File: config.mk
export PLATFORM = asap7
export DESIGN_NAME = unary_add_driver_flat
export DESIGN_NICKNAME = d
export VERILOG_FILES = /design/src/rtl/unary_add_pkg.sv /design/src/rtl/unary_add_driver_if.sv /design/src/rtl/unary_pulse_gen.sv /design/src/rtl/unary_add_driver.sv /design/src/flat_wrapper.sv
export SDC_FILE = /design/constraint.sdc
export NUM_CORES = 1
export LEC_CHECK = 0
export BUFFER_PORTS_ARGS = -buffer_cell BUFx4_ASAP7_75t_R
export CAP_MARGIN = 20
export CORE_MARGIN = 0.75
export CORE_UTILIZATION = 50
export CORNER = TC
export DETAILED_ROUTE_END_ITERATION = 10
export PLACE_DENSITY = 0.79
export SLEW_MARGIN = 20
export SYNTH_ARGS = -nofsm -noshare
export SYNTH_HDL_FRONTEND = slang
export SYNTH_SLANG_ARGS = --single-unit
export TNS_END_PERCENT = 20
File: constraint.sdc
# times in ps, capacitances in fF
create_clock -name clk -period 240 [get_ports clk]
set_input_delay 12 -clock clk [delete_from_list [all_inputs] [get_ports clk]]
set_output_delay 12 -clock clk [all_outputs]
set_load 2 [all_outputs]
File: src/rtl/unary_add_pkg.sv
// rtl/unary_add_pkg.sv - shared width, state encoding and helpers for the unary adder driver
package unary_add_pkg;

    localparam int W = 3;

    localparam logic [W-1:0] RES_MAX = {W{1'b1}};

    typedef enum logic [2:0] {
        IDLE,
        DRIVE,
        FLUSH,
        DRAIN,
        DONE
    } state_t;

    function automatic logic [W-1:0] max_w(input logic [W-1:0] x, input logic [W-1:0] y);
        return (x > y) ? x : y;
    endfunction

endpackage

File: src/rtl/unary_add_driver_if.sv
// rtl/unary_add_driver_if.sv - host and adder-side signal bundle for the unary adder driver
interface unary_add_driver_if
    import unary_add_pkg::*;
();

    logic         start;
    logic [W-1:0] a_val;
    logic [W-1:0] b_val;
    logic         dout;
    logic         C;
    logic         A;
    logic         B;
    logic         en;
    logic         read_or_write;
    logic         busy;
    logic         done;
    logic [W:0]   sum;
    logic         err;

    // Environment view: host request plus the adder's returned pulses.
    modport master (
        output start, a_val, b_val, dout, C,
        input  A, B, en, read_or_write, busy, done, sum, err
    );

    // Driver view.
    modport slave (
        input  start, a_val, b_val, dout, C,
        output A, B, en, read_or_write, busy, done, sum, err
    );

endinterface

File: src/rtl/unary_pulse_gen.sv
// rtl/unary_pulse_gen.sv - loads a count and emits that many back-to-back single-cycle pulses
module unary_pulse_gen
    import unary_add_pkg::*;
(
    input  logic         clk,
    input  logic         rst_n,
    input  logic         load,
    input  logic [W-1:0] value,
    output logic         pulse
);

    logic [W-1:0] remaining;

    // The first pulse is issued on the load edge itself, so remaining holds the pulses still owed after it.
    always_ff @(posedge clk or negedge rst_n) begin
        if (!rst_n) begin
            pulse     <= 1'b0;
            remaining <= '0;
        end else if (load) begin
            pulse     <= (value != '0);
            remaining <= (value != '0) ? value - W'(1) : '0;
        end else if (remaining != '0) begin
            pulse     <= 1'b1;
            remaining <= remaining - W'(1);
        end else begin
            pulse     <= 1'b0;
        end
    end

endmodule

File: src/rtl/unary_add_driver.sv
// rtl/unary_add_driver.sv - serialises two binary operands into the unary adder and reassembles the sum
module unary_add_driver
    import unary_add_pkg::*;
(
    input  logic               clk,
    input  logic               rst_n,
    unary_add_driver_if.slave  bus
);

    state_t       state;
    logic [W-1:0] drive_cnt;
    logic         flush_cnt;
    logic         drain_first;
    logic         carry;
    logic [W-1:0] residual;
    logic         en_q;
    logic         rw_q;
    logic         busy_q;
    logic         done_q;
    logic         err_q;
    logic [W:0]   sum_q;
    logic         accept;
    logic         a_pulse;
    logic         b_pulse;

    assign accept = (state == IDLE) && bus.start;

    unary_pulse_gen u_gen_a (
        .clk   (clk),
        .rst_n (rst_n),
        .load  (accept),
        .value (bus.a_val),
        .pulse (a_pulse)
    );

    unary_pulse_gen u_gen_b (
        .clk   (clk),
        .rst_n (rst_n),
        .load  (accept),
        .value (bus.b_val),
        .pulse (b_pulse)
    );

    assign bus.A             = a_pulse;
    assign bus.B             = b_pulse;
    assign bus.en            = en_q;
    assign bus.read_or_write = rw_q;
    assign bus.busy          = busy_q;
    assign bus.done          = done_q;
    assign bus.err           = err_q;
    assign bus.sum           = sum_q;

    // Sequencer: drive pulses, let the adder's late carry settle, then count the drained pulses back.
    always_ff @(posedge clk or negedge rst_n) begin
        if (!rst_n) begin
            state       <= IDLE;
            drive_cnt   <= '0;
            flush_cnt   <= 1'b0;
            drain_first <= 1'b0;
            carry       <= 1'b0;
            residual    <= '0;
            en_q        <= 1'b0;
            rw_q        <= 1'b0;
            busy_q      <= 1'b0;
            done_q      <= 1'b0;
            err_q       <= 1'b0;
            sum_q       <= '0;
        end else begin
            case (state)
                IDLE: begin
                    if (bus.start) begin
                        carry     <= 1'b0;
                        residual  <= '0;
                        err_q     <= 1'b0;
                        sum_q     <= '0;
                        busy_q    <= 1'b1;
                        en_q      <= 1'b1;
                        rw_q      <= 1'b0;
                        flush_cnt <= 1'b0;
                        drive_cnt <= max_w(bus.a_val, bus.b_val);
                        if ((bus.a_val == '0) && (bus.b_val == '0)) begin
                            state <= FLUSH;
                        end else begin
                            state <= DRIVE;
                        end
                    end
                end

                DRIVE: begin
                    if (bus.C) begin
                        carry <= 1'b1;
                    end
                    if (drive_cnt <= W'(1)) begin
                        state     <= FLUSH;
                        flush_cnt <= 1'b0;
                    end else begin
                        drive_cnt <= drive_cnt - W'(1);
                    end
                end

                FLUSH: begin
                    if (bus.C) begin
                        carry <= 1'b1;
                    end
                    if (flush_cnt) begin
                        state       <= DRAIN;
                        rw_q        <= 1'b1;
                        drain_first <= 1'b1;
                    end else begin
                        flush_cnt <= 1'b1;
                    end
                end

                DRAIN: begin
                    drain_first <= 1'b0;
                    // The first drain cycle still sees the adder's stale read-phase output.
                    if (!drain_first) begin
                        if (bus.dout && (residual != RES_MAX)) begin
                            residual <= residual + W'(1);
                        end else begin
                            err_q  <= bus.dout;
                            state  <= DONE;
                            en_q   <= 1'b0;
                            rw_q   <= 1'b0;
                            done_q <= 1'b1;
                            sum_q  <= {carry, residual};
                        end
                    end
                end

                DONE: begin
                    done_q <= 1'b0;
                    busy_q <= 1'b0;
                    state  <= IDLE;
                end

                default: begin
                    state <= IDLE;
                end
            endcase
        end
    end

endmodule
File: src/flat_wrapper.sv
// flat-port wrapper written by rule: the top's interface ports become plain ports
module unary_add_driver_flat import unary_add_pkg::*;
  (clk, rst_n, bus_start, bus_a_val, bus_b_val, bus_dout, bus_C, bus_A, bus_B, bus_en, bus_read_or_write, bus_busy, bus_done, bus_sum, bus_err);
  unary_add_driver_if bus_i ();
  input  logic clk;
  input  logic rst_n;
  input wire logic [$bits(bus_i.start)-1:0] bus_start;
  input wire logic [$bits(bus_i.a_val)-1:0] bus_a_val;
  input wire logic [$bits(bus_i.b_val)-1:0] bus_b_val;
  input wire logic [$bits(bus_i.dout)-1:0] bus_dout;
  input wire logic [$bits(bus_i.C)-1:0] bus_C;
  output wire logic [$bits(bus_i.A)-1:0] bus_A;
  output wire logic [$bits(bus_i.B)-1:0] bus_B;
  output wire logic [$bits(bus_i.en)-1:0] bus_en;
  output wire logic [$bits(bus_i.read_or_write)-1:0] bus_read_or_write;
  output wire logic [$bits(bus_i.busy)-1:0] bus_busy;
  output wire logic [$bits(bus_i.done)-1:0] bus_done;
  output wire logic [$bits(bus_i.sum)-1:0] bus_sum;
  output wire logic [$bits(bus_i.err)-1:0] bus_err;
  assign bus_i.start = bus_start;
  assign bus_i.a_val = bus_a_val;
  assign bus_i.b_val = bus_b_val;
  assign bus_i.dout = bus_dout;
  assign bus_i.C = bus_C;
  assign bus_A = bus_i.A;
  assign bus_B = bus_i.B;
  assign bus_en = bus_i.en;
  assign bus_read_or_write = bus_i.read_or_write;
  assign bus_busy = bus_i.busy;
  assign bus_done = bus_i.done;
  assign bus_sum = bus_i.sum;
  assign bus_err = bus_i.err;
  unary_add_driver u_core (.clk(clk), .rst_n(rst_n), .bus(bus_i));
endmodule
==> reports/qor.yml, run 1 <==
sta:
  whs_ps: 4.91
  slew-limit-headroom: 0.603
  finalCriticalPeriod_ps: 243
  clock_skew_ps: 3.83
  setup-tns-final_ps: -13.1
  final_max_slew_viol_count: 0
  worst_slew_pin_slew_ps: 127
  rsz0062_at_grt: "yes"
  fmax_mhz: 4110
  finalHoldViolCount: 0
  fin_ws_ps: -3.24
  setup_violations: 8
  period_share: 1.01
yosys:
  yosys_register_bits: 29
  yosys-top-cells-area: "DFFASRHQNx1, OA21x2, INVx1"
  ys_warn_count: 1
  ys.flop_type: "DFFASRHQNx1"
  synth.distinct_cells: 36
  yosysTopAreaCellShare: 0.439
  synth_common_cells: "INVx1, DFFASRHQNx1, OA21x2"
  synth_cells: 179
  synth.cell_area_um2: 25.0
  yosysMostFrequentCell: "INVx1"
  synth_area_leader_cell: "DFFASRHQNx1"
  ys_seq_area_frac: 0.439
  async_flop_share: 1.00
  syn_area_per_cell_um2: 0.140
hold_path:
  hp-class: "in -> reg"
floorplanning:
  num_rows: 25
  die-area_um2: 73.5
  coreArea_um2: 47.4
  die_h_um: 8.58
  die_w_um: 8.58
  io_pins: 22
  start_util: 0.528
global_routing:
  grt_usage: 0.0810
  grt_pass1_wl_um: 772
  gr-total-overflow: 0
  grt_start_max_net_pins: 30
  grt_pass1_vias: 1711
cts:
  htreeDepth: 2
  cts_sinks: 29
  cts_inserted_buffers: 5
  cts_tree: "built"
  cts_root_buf: "BUFx2"
  insertion_delay_ps: 49
  cts.clk_slew.worst_paths_ps: 29
  clk_path_buf_depth: 2
critical_path:
  startpoint_type: "flip-flop"
  cp.required_ps: 289
  cp.arrival_ps: 292
  end_kind: "flip-flop"
  critical_path_class: "reg -> reg"
  path_max_fanout: 6
run_status:
  violations: "negative setup slack"
  status: "complete, but fails checks"
detailed_routing:
  routed_wl_um: 449
  drtIter0Drc: 19
  drc: 0
  via_per_inst: 6.25
  wl_m4_um: 36
  drt-pass1-iter-count: 2
  ant_nets: 0
  dr_total_vias: 1870
  routedWlPerCell_um: 1.50
  m3_length_um: 232
  wl_m2_um: 170
power_and_ir_drop:
  power.leakage_nw: 22.9
  power.density_mw_per_mm2: 26800
  vdd_ir_drop_max_uv: 5320
finish:
  drive_gt1_frac: 0.430
  instances_no_fill: 299
  insertedDiodeCount: 0
  nFillCells: 262
  final_nets: 259
  syn2layout_area_growth_pct: 27.3
flow_run:
  drv_cap: 0
place:
  dp_slack_ps: -7.73
  portBuffers: 21
  place_congestion: 0.525
  post-place-cells: 283
  hpwl_um: 330
cell families after synthesis:
| family | Yosys count | share of synthesized area |
|---|---|---|
| buffers and inverters | 42 | 0.0984 |
| AND/OR/NAND/NOR | 50 | 0.192 |
| AO/OA/AOI/OAI | 56 | 0.263 |
| adder cells (fa/ha/maj) | 1 | 0.00524 |
| flip-flops | 29 | 0.439 |
| other | 1 | 0.00175 |
routing by layer:
| metal | up-vias | global-route usage | share of wire |
|---|---|---|---|
| M5 | 0 | 0.0248 | 0.020 |
| M1 | 728 | - | - |
| M4 | 16 | 0.0187 | 0.080 |
| M6 | 0 | 0 | 0 |
| M3 | 103 | 0.166 | 0.52 |
| M2 | 1023 | 0.183 | 0.38 |
| M7 | - | 0 | 0 |
through the flow:
| stage | utilization | instance area, µm² | total power (W) |
|---|---|---|---|
| 6_report | 0.672 | 31.9 | 0.000854 |
| 5_1_grt | 0.672 | 31.9 | 0.000888 |
| 4_1_cts | 0.659 | 31.2 | 0.000836 |
| 3_5_place_dp | 0.636 | 30.2 | 0.000742 |
| 3_3_place_gp | 0.636 | 30.2 | 0.000737 |
| 2_1_floorplan | - | 26.3 | 0.000645 |
registers in the layout (all words and copies together) (netlist names), 3 cells and up:
name and flops:
u_core.drive_cnt 3, u_core.u_gen_b.remaining 3, u_core.u_gen_a.remaining 3, u_core.residual 3
u_core.state 3, u_core.bus.sum 4
repair_timing:
item,in CTS,in global routing
gates resized for setup,2,3
endpoints found under the setup margin,11,14
setup buffers,1,3
endpoints found under the hold margin,31,0
hold buffers,4,0
pin swaps,3,3
cell type report:
type / count / area (µm²) / area share
clock buffer: 7 / 0.612 / 0.0192
clock inverter: 1 / 0.0729 / 0.00229
inverter: 34 / 1.56 / 0.0490
multi-input combinational: 107 / 11.8 / 0.370
sequential: 29 / 11.0 / 0.345
tap: 50 / 1.46 / 0.0458
tie: 29 / 1.27 / 0.0398
timing repair buffer: 42 / 4.10 / 0.129
worst paths after layout:
kind	slack [ps]	to	cells after the start	from
max	-3	u_core.state[1]$_DFFE_PN0P_	5	u_core.state[1]$_DFFE_PN0P_
min	5	u_core.carry$_DFFE_PN0P_	4	bus_C
max reg2reg	-3	u_core.state[1]$_DFFE_PN0P_	5	u_core.state[1]$_DFFE_PN0P_
min reg2reg	57	u_core.bus.read_or_write$_DFFE_PN0P_	1	u_core.bus.read_or_write$_DFFE_PN0P_
max in group asynchronous	194	u_core.residual[1]$_DFFE_PN0P_	3	rst_n
min in group asynchronous	14	u_core.drive_cnt[0]$_DFFE_PN0P_	3	rst_n
power breakdown:
part	internal (W)	switching [W]
combinational	0.000265	0.000229
clock	0.0000408	0.0000503
sequential	0.000222	0.0000461
total	0.000529	0.000325
worst max-delay path, stage by stage, from the launching register on:
cell	delay [ps]
DFFASRHQNx1	86
BUFx3	33
NAND2x2	14
OA33x2	45
OA211x2	38
OA22x2	26
cells in the final DEF, fill, tap and decap left out, types with 2 or more instances in the layout:
master	instances
BUFx2	10
AO21x2	4
AO32x1	3
AO21x1	6
AND3x1	7
OA31x2	2
OA211x2	8
BUFx6f	3
BUFx4	21
NAND2x1	6
OAI21x1	2
TIEHIx1	29
NAND2x2	2
OA22x2	3
OR4x1	2
OR2x2	4
OR3x1	11
OAI22x1	2
DFFASRHQNx1	29
INVx3	2
AND2x2	7
INVx2	3
OA21x2	14
INVx1	30
AND5x1	2
OA33x2	2
BUFx3	14
AOI21x1	8
(Power assumes the default switching activity.)
==> run 2: changes to the inputs <==
--- a/config.mk
+++ b/config.mk
@@ -6,10 +6,10 @@
 export NUM_CORES = 1
 export LEC_CHECK = 0
 export BUFFER_PORTS_ARGS = -buffer_cell BUFx4_ASAP7_75t_R
-export CAP_MARGIN = 20
 export CORE_MARGIN = 0.75
 export CORE_UTILIZATION = 50
 export CORNER = TC
+export CTS_BUF_LIST = BUFx8_ASAP7_75t_R
 export DETAILED_ROUTE_END_ITERATION = 10
 export PLACE_DENSITY = 0.79
 export SLEW_MARGIN = 20
==> reports/qor.yml, run 2 (same netlist as run 1, synthesis figures left out) <==
run_status:
  status: "complete, but fails checks"
  violations: "negative setup slack"
critical_path:
  end_kind: "flip-flop"
  max_stage_delay_ps: 73  # -13 ps
  path_delay_family: "simple AND/OR/NAND/NOR gates"
  crit_buf_inv: 2  # +1
  critical_path_class: "reg -> reg"
  path_max_fanout: 8  # +2
  r2r_setup_slack_ps: -0.2  # +3 ps
  cp_cell_sequence: "BUFx3 -> NAND2x2 -> OR3x2 -> BUFx3 -> OA21x2 -> AND2x4"
  slowest_stage: "DFFASRHQNx1"
  crit_top_cell: "BUFx3"
  timing.rr.start: "u_core.state[0]$_DFFE_PN0P_"
  cp.arrival_ps: 282  # -10 ps
  ff2ff_path_depth: 6  # +1
  cp.required_ps: 282  # -7 ps
  startpoint_type: "flip-flop"
  r2r-end: "u_core.u_gen_b.remaining[0]$_DFFE_PN0P_"
power_and_ir_drop:
  vdd_ir_drop_max_uv: 5730  # +7.8%
  power.density_mw_per_mm2: 28100  # +4.7%
  power.leakage_nw: 23.8  # +3.9%
sta:
  final_max_slew_viol_count: 0  # unchanged
  setup-tns-final_ps: -0.212  # +12.9 ps
  fin_ws_ps: -0.212  # +3.03 ps
  worst_slew_pin_slew_ps: 128  # +1.09 ps
  finalHoldViolCount: 0  # unchanged
  finalCriticalPeriod_ps: 240  # -3.03 ps
  setup_violations: 1  # -7
  slew-limit-headroom: 0.600  # -0.00340
  clock_skew_ps: 1.91  # -1.92 ps
  period_share: 1.00  # -0.0126
  rsz0062_at_grt: "yes"
  fmax_mhz: 4160  # +1.3%
finish:
  most-common-layout-cells: "INVx1, DFFASRHQNx1, TIEHIx1"
  insertedDiodeCount: 0  # unchanged
  instances_no_fill: 300  # +0.33%
  final_nets: 260  # +0.39%
  syn2layout_area_growth_pct: 28.7
  drive_gt1_frac: 0.420  # -0.00972
  utilization: 0.680  # +0.00738
  largest_register_ffs: 4  # unchanged
  final_common_cell: "INVx1"
floorplanning:
  die_w_um: 8.58  # unchanged
  num_rows: 25  # unchanged
  io_pins: 22  # unchanged
  die-area_um2: 73.5  # unchanged
  start_util: 0.528  # unchanged
  die_h_um: 8.58  # unchanged
  coreArea_um2: 47.4  # unchanged
detailed_routing:
  routedWlPerCell_um: 1.49  # -0.56%
  drtIter0Drc: 27  # +8
  drc: 0  # unchanged
  ant_nets: 0  # unchanged
  via_per_inst: 6.22  # -0.55%
  routed_wl_um: 448  # -0.22%
  drt-pass1-iter-count: 3  # +1
  dr_total_vias: 1866  # -0.21%
global_routing:
  grt_usage: 0.0807  # -0.000292
  gr-total-overflow: 0  # unchanged
  grt_pass1_vias: 1715  # +0.23%
  grt_pass1_wl_um: 772  # unchanged
  grt_start_max_net_pins: 30  # unchanged
cts:
  clk_path_buf_depth: 2  # unchanged
  htreeDepth: 2  # unchanged
  cts_inserted_buffers: 5  # unchanged
  cts.clk_slew.worst_paths_ps: 14  # -15 ps
  cts_sinks: 29  # unchanged
  insertion_delay_ps: 46  # -3 ps
  cts_root_buf: "BUFx8"
  cts_tree: "built"
place:
  place_congestion: 0.525  # unchanged
  hpwl_um: 330  # unchanged
  portBuffers: 21  # unchanged
  post-place-cells: 283  # unchanged
hold_path:
  hold_path_end: "u_core.flush_cnt$_DFFE_PN0P_"
  hold_depth: 3  # -1
  hp-start: "bus_start"
  hp-class: "in -> reg"
flow_run:
  drv_cap: 0  # unchanged
[run 2: layout make-up]
| class | count | area [µm²] |
|---|---|---|
| inverter | 34 | 1.56 |
| sequential | 29 | 11.0 |
| clock inverter | 2 | 0.117 |
| timing repair buffer | 43 | 4.20 |
| tap | 50 | 1.46 |
| clock buffer | 6 | 1.05 |
| multi-input combinational | 107 | 11.6 |
| fill | 258 | 15.2 |
| tie | 29 | 1.27 |
[run 2: worst register-to-register path: stages (launching register included)]
cell and delay (ps):
DFFASRHQNx1 73, BUFx3 29, NAND2x2 11, OR3x2 47, BUFx3 30, OA21x2 27
AND2x4 20
[run 2: stage by stage]
| stage | total power [W] | hold slack, ps | worst slack (ps) | instance area (µm²) |
|---|---|---|---|---|
| after global routing | 0.000940 | 5.07 | -7.13 | 32.2 |
| after floorplan | 0.000645 | -9.16 | 4.74 | 26.3 |
| after detailed placement | 0.000742 | 28.4 | -7.73 | 30.2 |
| after CTS | 0.000884 | 4.49 | -3.73 | 31.6 |
| after global placement | 0.000737 | 27.9 | -4.24 | 30.2 |
| final | 0.000904 | 4.35 | -0.212 | 32.2 |
[run 2: worst max path at each step]
| stage | start | endpoint | slack, ps | depth (start not counted) |
|---|---|---|---|---|
| final | u_core.state[0]$_DFFE_PN0P_ | u_core.u_gen_b.remaining[0]$_DFFE_PN0P_ | -0.2 | 6 |
| after global placement | u_core.state[2]$_DFFE_PN0P_ | u_core.bus.done$_DFFE_PN0P_ | -4 | 4 |
| after floorplan | u_core.residual[1]$_DFFE_PN0P_ | u_core.bus.done$_DFFE_PN0P_ | 5 | 5 |
| after CTS | u_core.state[2]$_DFFE_PN0P_ | u_core.bus.done$_DFFE_PN0P_ | -4 | 4 |
| after global routing | u_core.state[0]$_DFFE_PN0P_ | u_core.u_gen_b.remaining[0]$_DFFE_PN0P_ | -7 | 6 |
| after detailed placement | u_core.state[2]$_DFFE_PN0P_ | u_core.bus.done$_DFFE_PN0P_ | -8 | 4 |
[run 2: repair_timing]
item,CTS,global route
setup endpoints to repair,10,12
pin swaps,1,2
hold buffers,3,0
endpoints found under the hold margin,30,0
setup buffers,0,6
resized for setup,2,0
[run 2: layer usage]
layer,part of all wire,wire (µm),track usage
M3,0.52,232,0.166
M5,0.022,10,0.0259
M7,0,0,0
M6,0,0,0
M2,0.40,179,0.183
M4,0.056,25,0.0170
[run 2: power by group]
part           leakage, nW  switching, W  internal, W
Combinational         17.3      0.000231     0.000268
Sequential            4.91     0.0000407     0.000224
Clock                 1.53     0.0000532    0.0000869
==> run 3: changes to the inputs <==
--- a/config.mk
+++ b/config.mk
@@ -12,6 +12,7 @@
 export CTS_BUF_LIST = BUFx8_ASAP7_75t_R
 export DETAILED_ROUTE_END_ITERATION = 10
 export PLACE_DENSITY = 0.79
+export SETUP_SLACK_MARGIN = 40.0
 export SLEW_MARGIN = 20
 export SYNTH_ARGS = -nofsm -noshare
 export SYNTH_HDL_FRONTEND = slang
==> reports/qor.yml, run 3 (same netlist as run 1, synthesis figures left out) <==
hold_path:
  hp-class: "in -> reg"
  hold_depth: 3  # unchanged
  hold_path_end: "u_core.flush_cnt$_DFFE_PN0P_"
  hp-start: "bus_start"
power_and_ir_drop:
  power.density_mw_per_mm2: 28100  # +0.20%
  power.leakage_nw: 25.0  # +5.1%
  vdd_ir_drop_max_uv: 5500  # -4.0%
  finalPower_w: 0.000922  # +2.1%
finish:
  largest_register_ffs: 4  # unchanged
  most-common-layout-cells: "INVx1, DFFASRHQNx1, TIEHIx1"
  final_nets: 264  # +1.5%
  insertedDiodeCount: 0  # unchanged
  syn2layout_area_growth_pct: 31.0
  drive_gt1_frac: 0.429  # +0.00913
  final_common_cell: "INVx1"
sta:
  period_share: 0.964  # -0.0369
  final_max_slew_viol_count: 0  # unchanged
  fmax_mhz: 4320  # +3.8%
  finalCriticalPeriod_ps: 231  # -8.86 ps
  finalHoldViolCount: 0  # unchanged
  setup-tns-final_ps: 0  # +0.212 ps
  clock_skew_ps: 1.59  # -0.321 ps
  rsz0062_at_grt: "yes"
  worst_slew_pin_slew_ps: 129  # +0.982 ps
  setup_violations: 0  # -1
  slew-limit-headroom: 0.597  # -0.00307
floorplanning:
  die_h_um: 8.58  # unchanged
  num_rows: 25  # unchanged
  die-area_um2: 73.5  # unchanged
  start_util: 0.528  # unchanged
  io_pins: 22  # unchanged
  die_w_um: 8.58  # unchanged
  coreArea_um2: 47.4  # unchanged
critical_path:
  path_max_fanout: 11  # +3
  end_kind: "flip-flop"
  startpoint_type: "flip-flop"
  critical_path_class: "reg -> reg"
  cp.required_ps: 280  # -2 ps
  r2r-end: "u_core.state[1]$_DFFE_PN0P_"
  ff2ff_path_depth: 5  # -1
  r2r_setup_slack_ps: 9  # +9 ps
  cp.arrival_ps: 272  # -11 ps
  timing.rr.start: "u_core.state[0]$_DFFE_PN0P_"
global_routing:
  grt_pass1_vias: 1786  # +4.1%
  gr-total-overflow: 0  # unchanged
  grt_start_max_net_pins: 30  # unchanged
  grt_pass1_wl_um: 788  # +2.1%
  grt_usage: 0.0820  # +0.00134
detailed_routing:
  drc: 0  # unchanged
  m3_length_um: 232  # unchanged
  ant_nets: 0  # unchanged
  drtIter0Drc: 50  # +85%
  routedWlPerCell_um: 1.49  # about the same
  wl_m4_um: 37  # +48%
  wl_m2_um: 172  # -3.9%
  via_per_inst: 6.20  # -0.36%
  drt-pass1-iter-count: 3  # unchanged
  routed_wl_um: 454  # +1.3%
  dr_total_vias: 1884  # +0.96%
place:
  place_congestion: 0.523  # -0.36%
  hpwl_um: 332  # +0.36%
  portBuffers: 21  # unchanged
run_status:
  status: "complete, no violations"
cts:
  cts.clk_slew.worst_paths_ps: 14  # about the same
  cts_inserted_buffers: 5  # unchanged
  cts_tree: "built"
  cts_sinks: 29  # unchanged
  clk_path_buf_depth: 2  # unchanged
  htreeDepth: 2  # unchanged
  insertion_delay_ps: 46  # about the same
  cts_root_buf: "BUFx8"
flow_run:
  drv_cap: 0  # unchanged
==> run 3: cell count changes in the layout (fill, tap and decap cells not counted), sizes merged <==
cell,change
BUF,+4
==> run 3: per-layer routing <==
layer,track usage,share of wire
M5,0.0305,0.024
M7,0,0
M2,0.182,0.38
M4,0.0198,0.081
M3,0.167,0.51
M6,0,0
==> run 3: cell type report <==
cell class,instances,area [µm²]
Clock buffer,6,1.05
Clock inverter,2,0.117
Fill cell,265,14.6
Inverter,34,1.59
Multi-Input combinational cell,107,11.5
Sequential cell,29,11.0
Tap cell,50,1.46
Tie cell,29,1.27
Timing Repair Buffer,47,4.78
==> run 3: critical path: stages (launching register included) <==
cell and delay [ps]:
DFFASRHQNx1 60, BUFx6f 27, BUFx3 27, OA33x2 45, OA211x2 38, OA22x2 26
==> run 3: worst max-delay path by stage <==
stage                                               from                            end  slack, ps  depth (start not counted)
after floorplan           u_core.residual[0]$_DFFE_PN0P_    u_core.bus.done$_DFFE_PN0P_         10                          5
after global placement       u_core.state[1]$_DFFE_PN0P_    u_core.state[1]$_DFFE_PN0P_          6                          5
after detailed placement     u_core.state[1]$_DFFE_PN0P_    u_core.state[1]$_DFFE_PN0P_          3                          5
after CTS                    u_core.state[1]$_DFFE_PN0P_  u_core.bus.sum[3]$_DFFE_PN0P_         10                          5
after global routing         u_core.state[1]$_DFFE_PN0P_    u_core.state[1]$_DFFE_PN0P_          5                          5
final                        u_core.state[0]$_DFFE_PN0P_    u_core.state[1]$_DFFE_PN0P_          9                          5
==> run 3: what timing repair did <==
action,4_1_cts,5_1_grt
endpoints found under the setup margin,25,26
resized for setup,5,1
cloned,0,0
pin swaps,4,3
endpoints found under the hold margin,30,0
setup buffers,8,2
hold buffers,3,0
==> run 3: report_power, final <==
part	internal, W	total [W]	switching, W
sequential	0.000224	0.000267	0.0000426
combinational	0.000282	0.000516	0.000234
clock	0.0000869	0.000140	0.0000532
==> run 3: through the flow <==
step	worst slack [ps]	util	hold slack (ps)	instance area [µm²]	cells
2_1_floorplan	10.4	-	-9.16	26.3	207
3_3_place_gp	6.09	0.640	28.4	30.3	283
3_5_place_dp	2.85	0.640	28.1	30.3	283
4_1_cts	9.78	0.687	3.11	32.6	302
5_1_grt	5.12	0.692	3.15	32.8	304
6_report	8.65	0.692	3.48	32.8	304
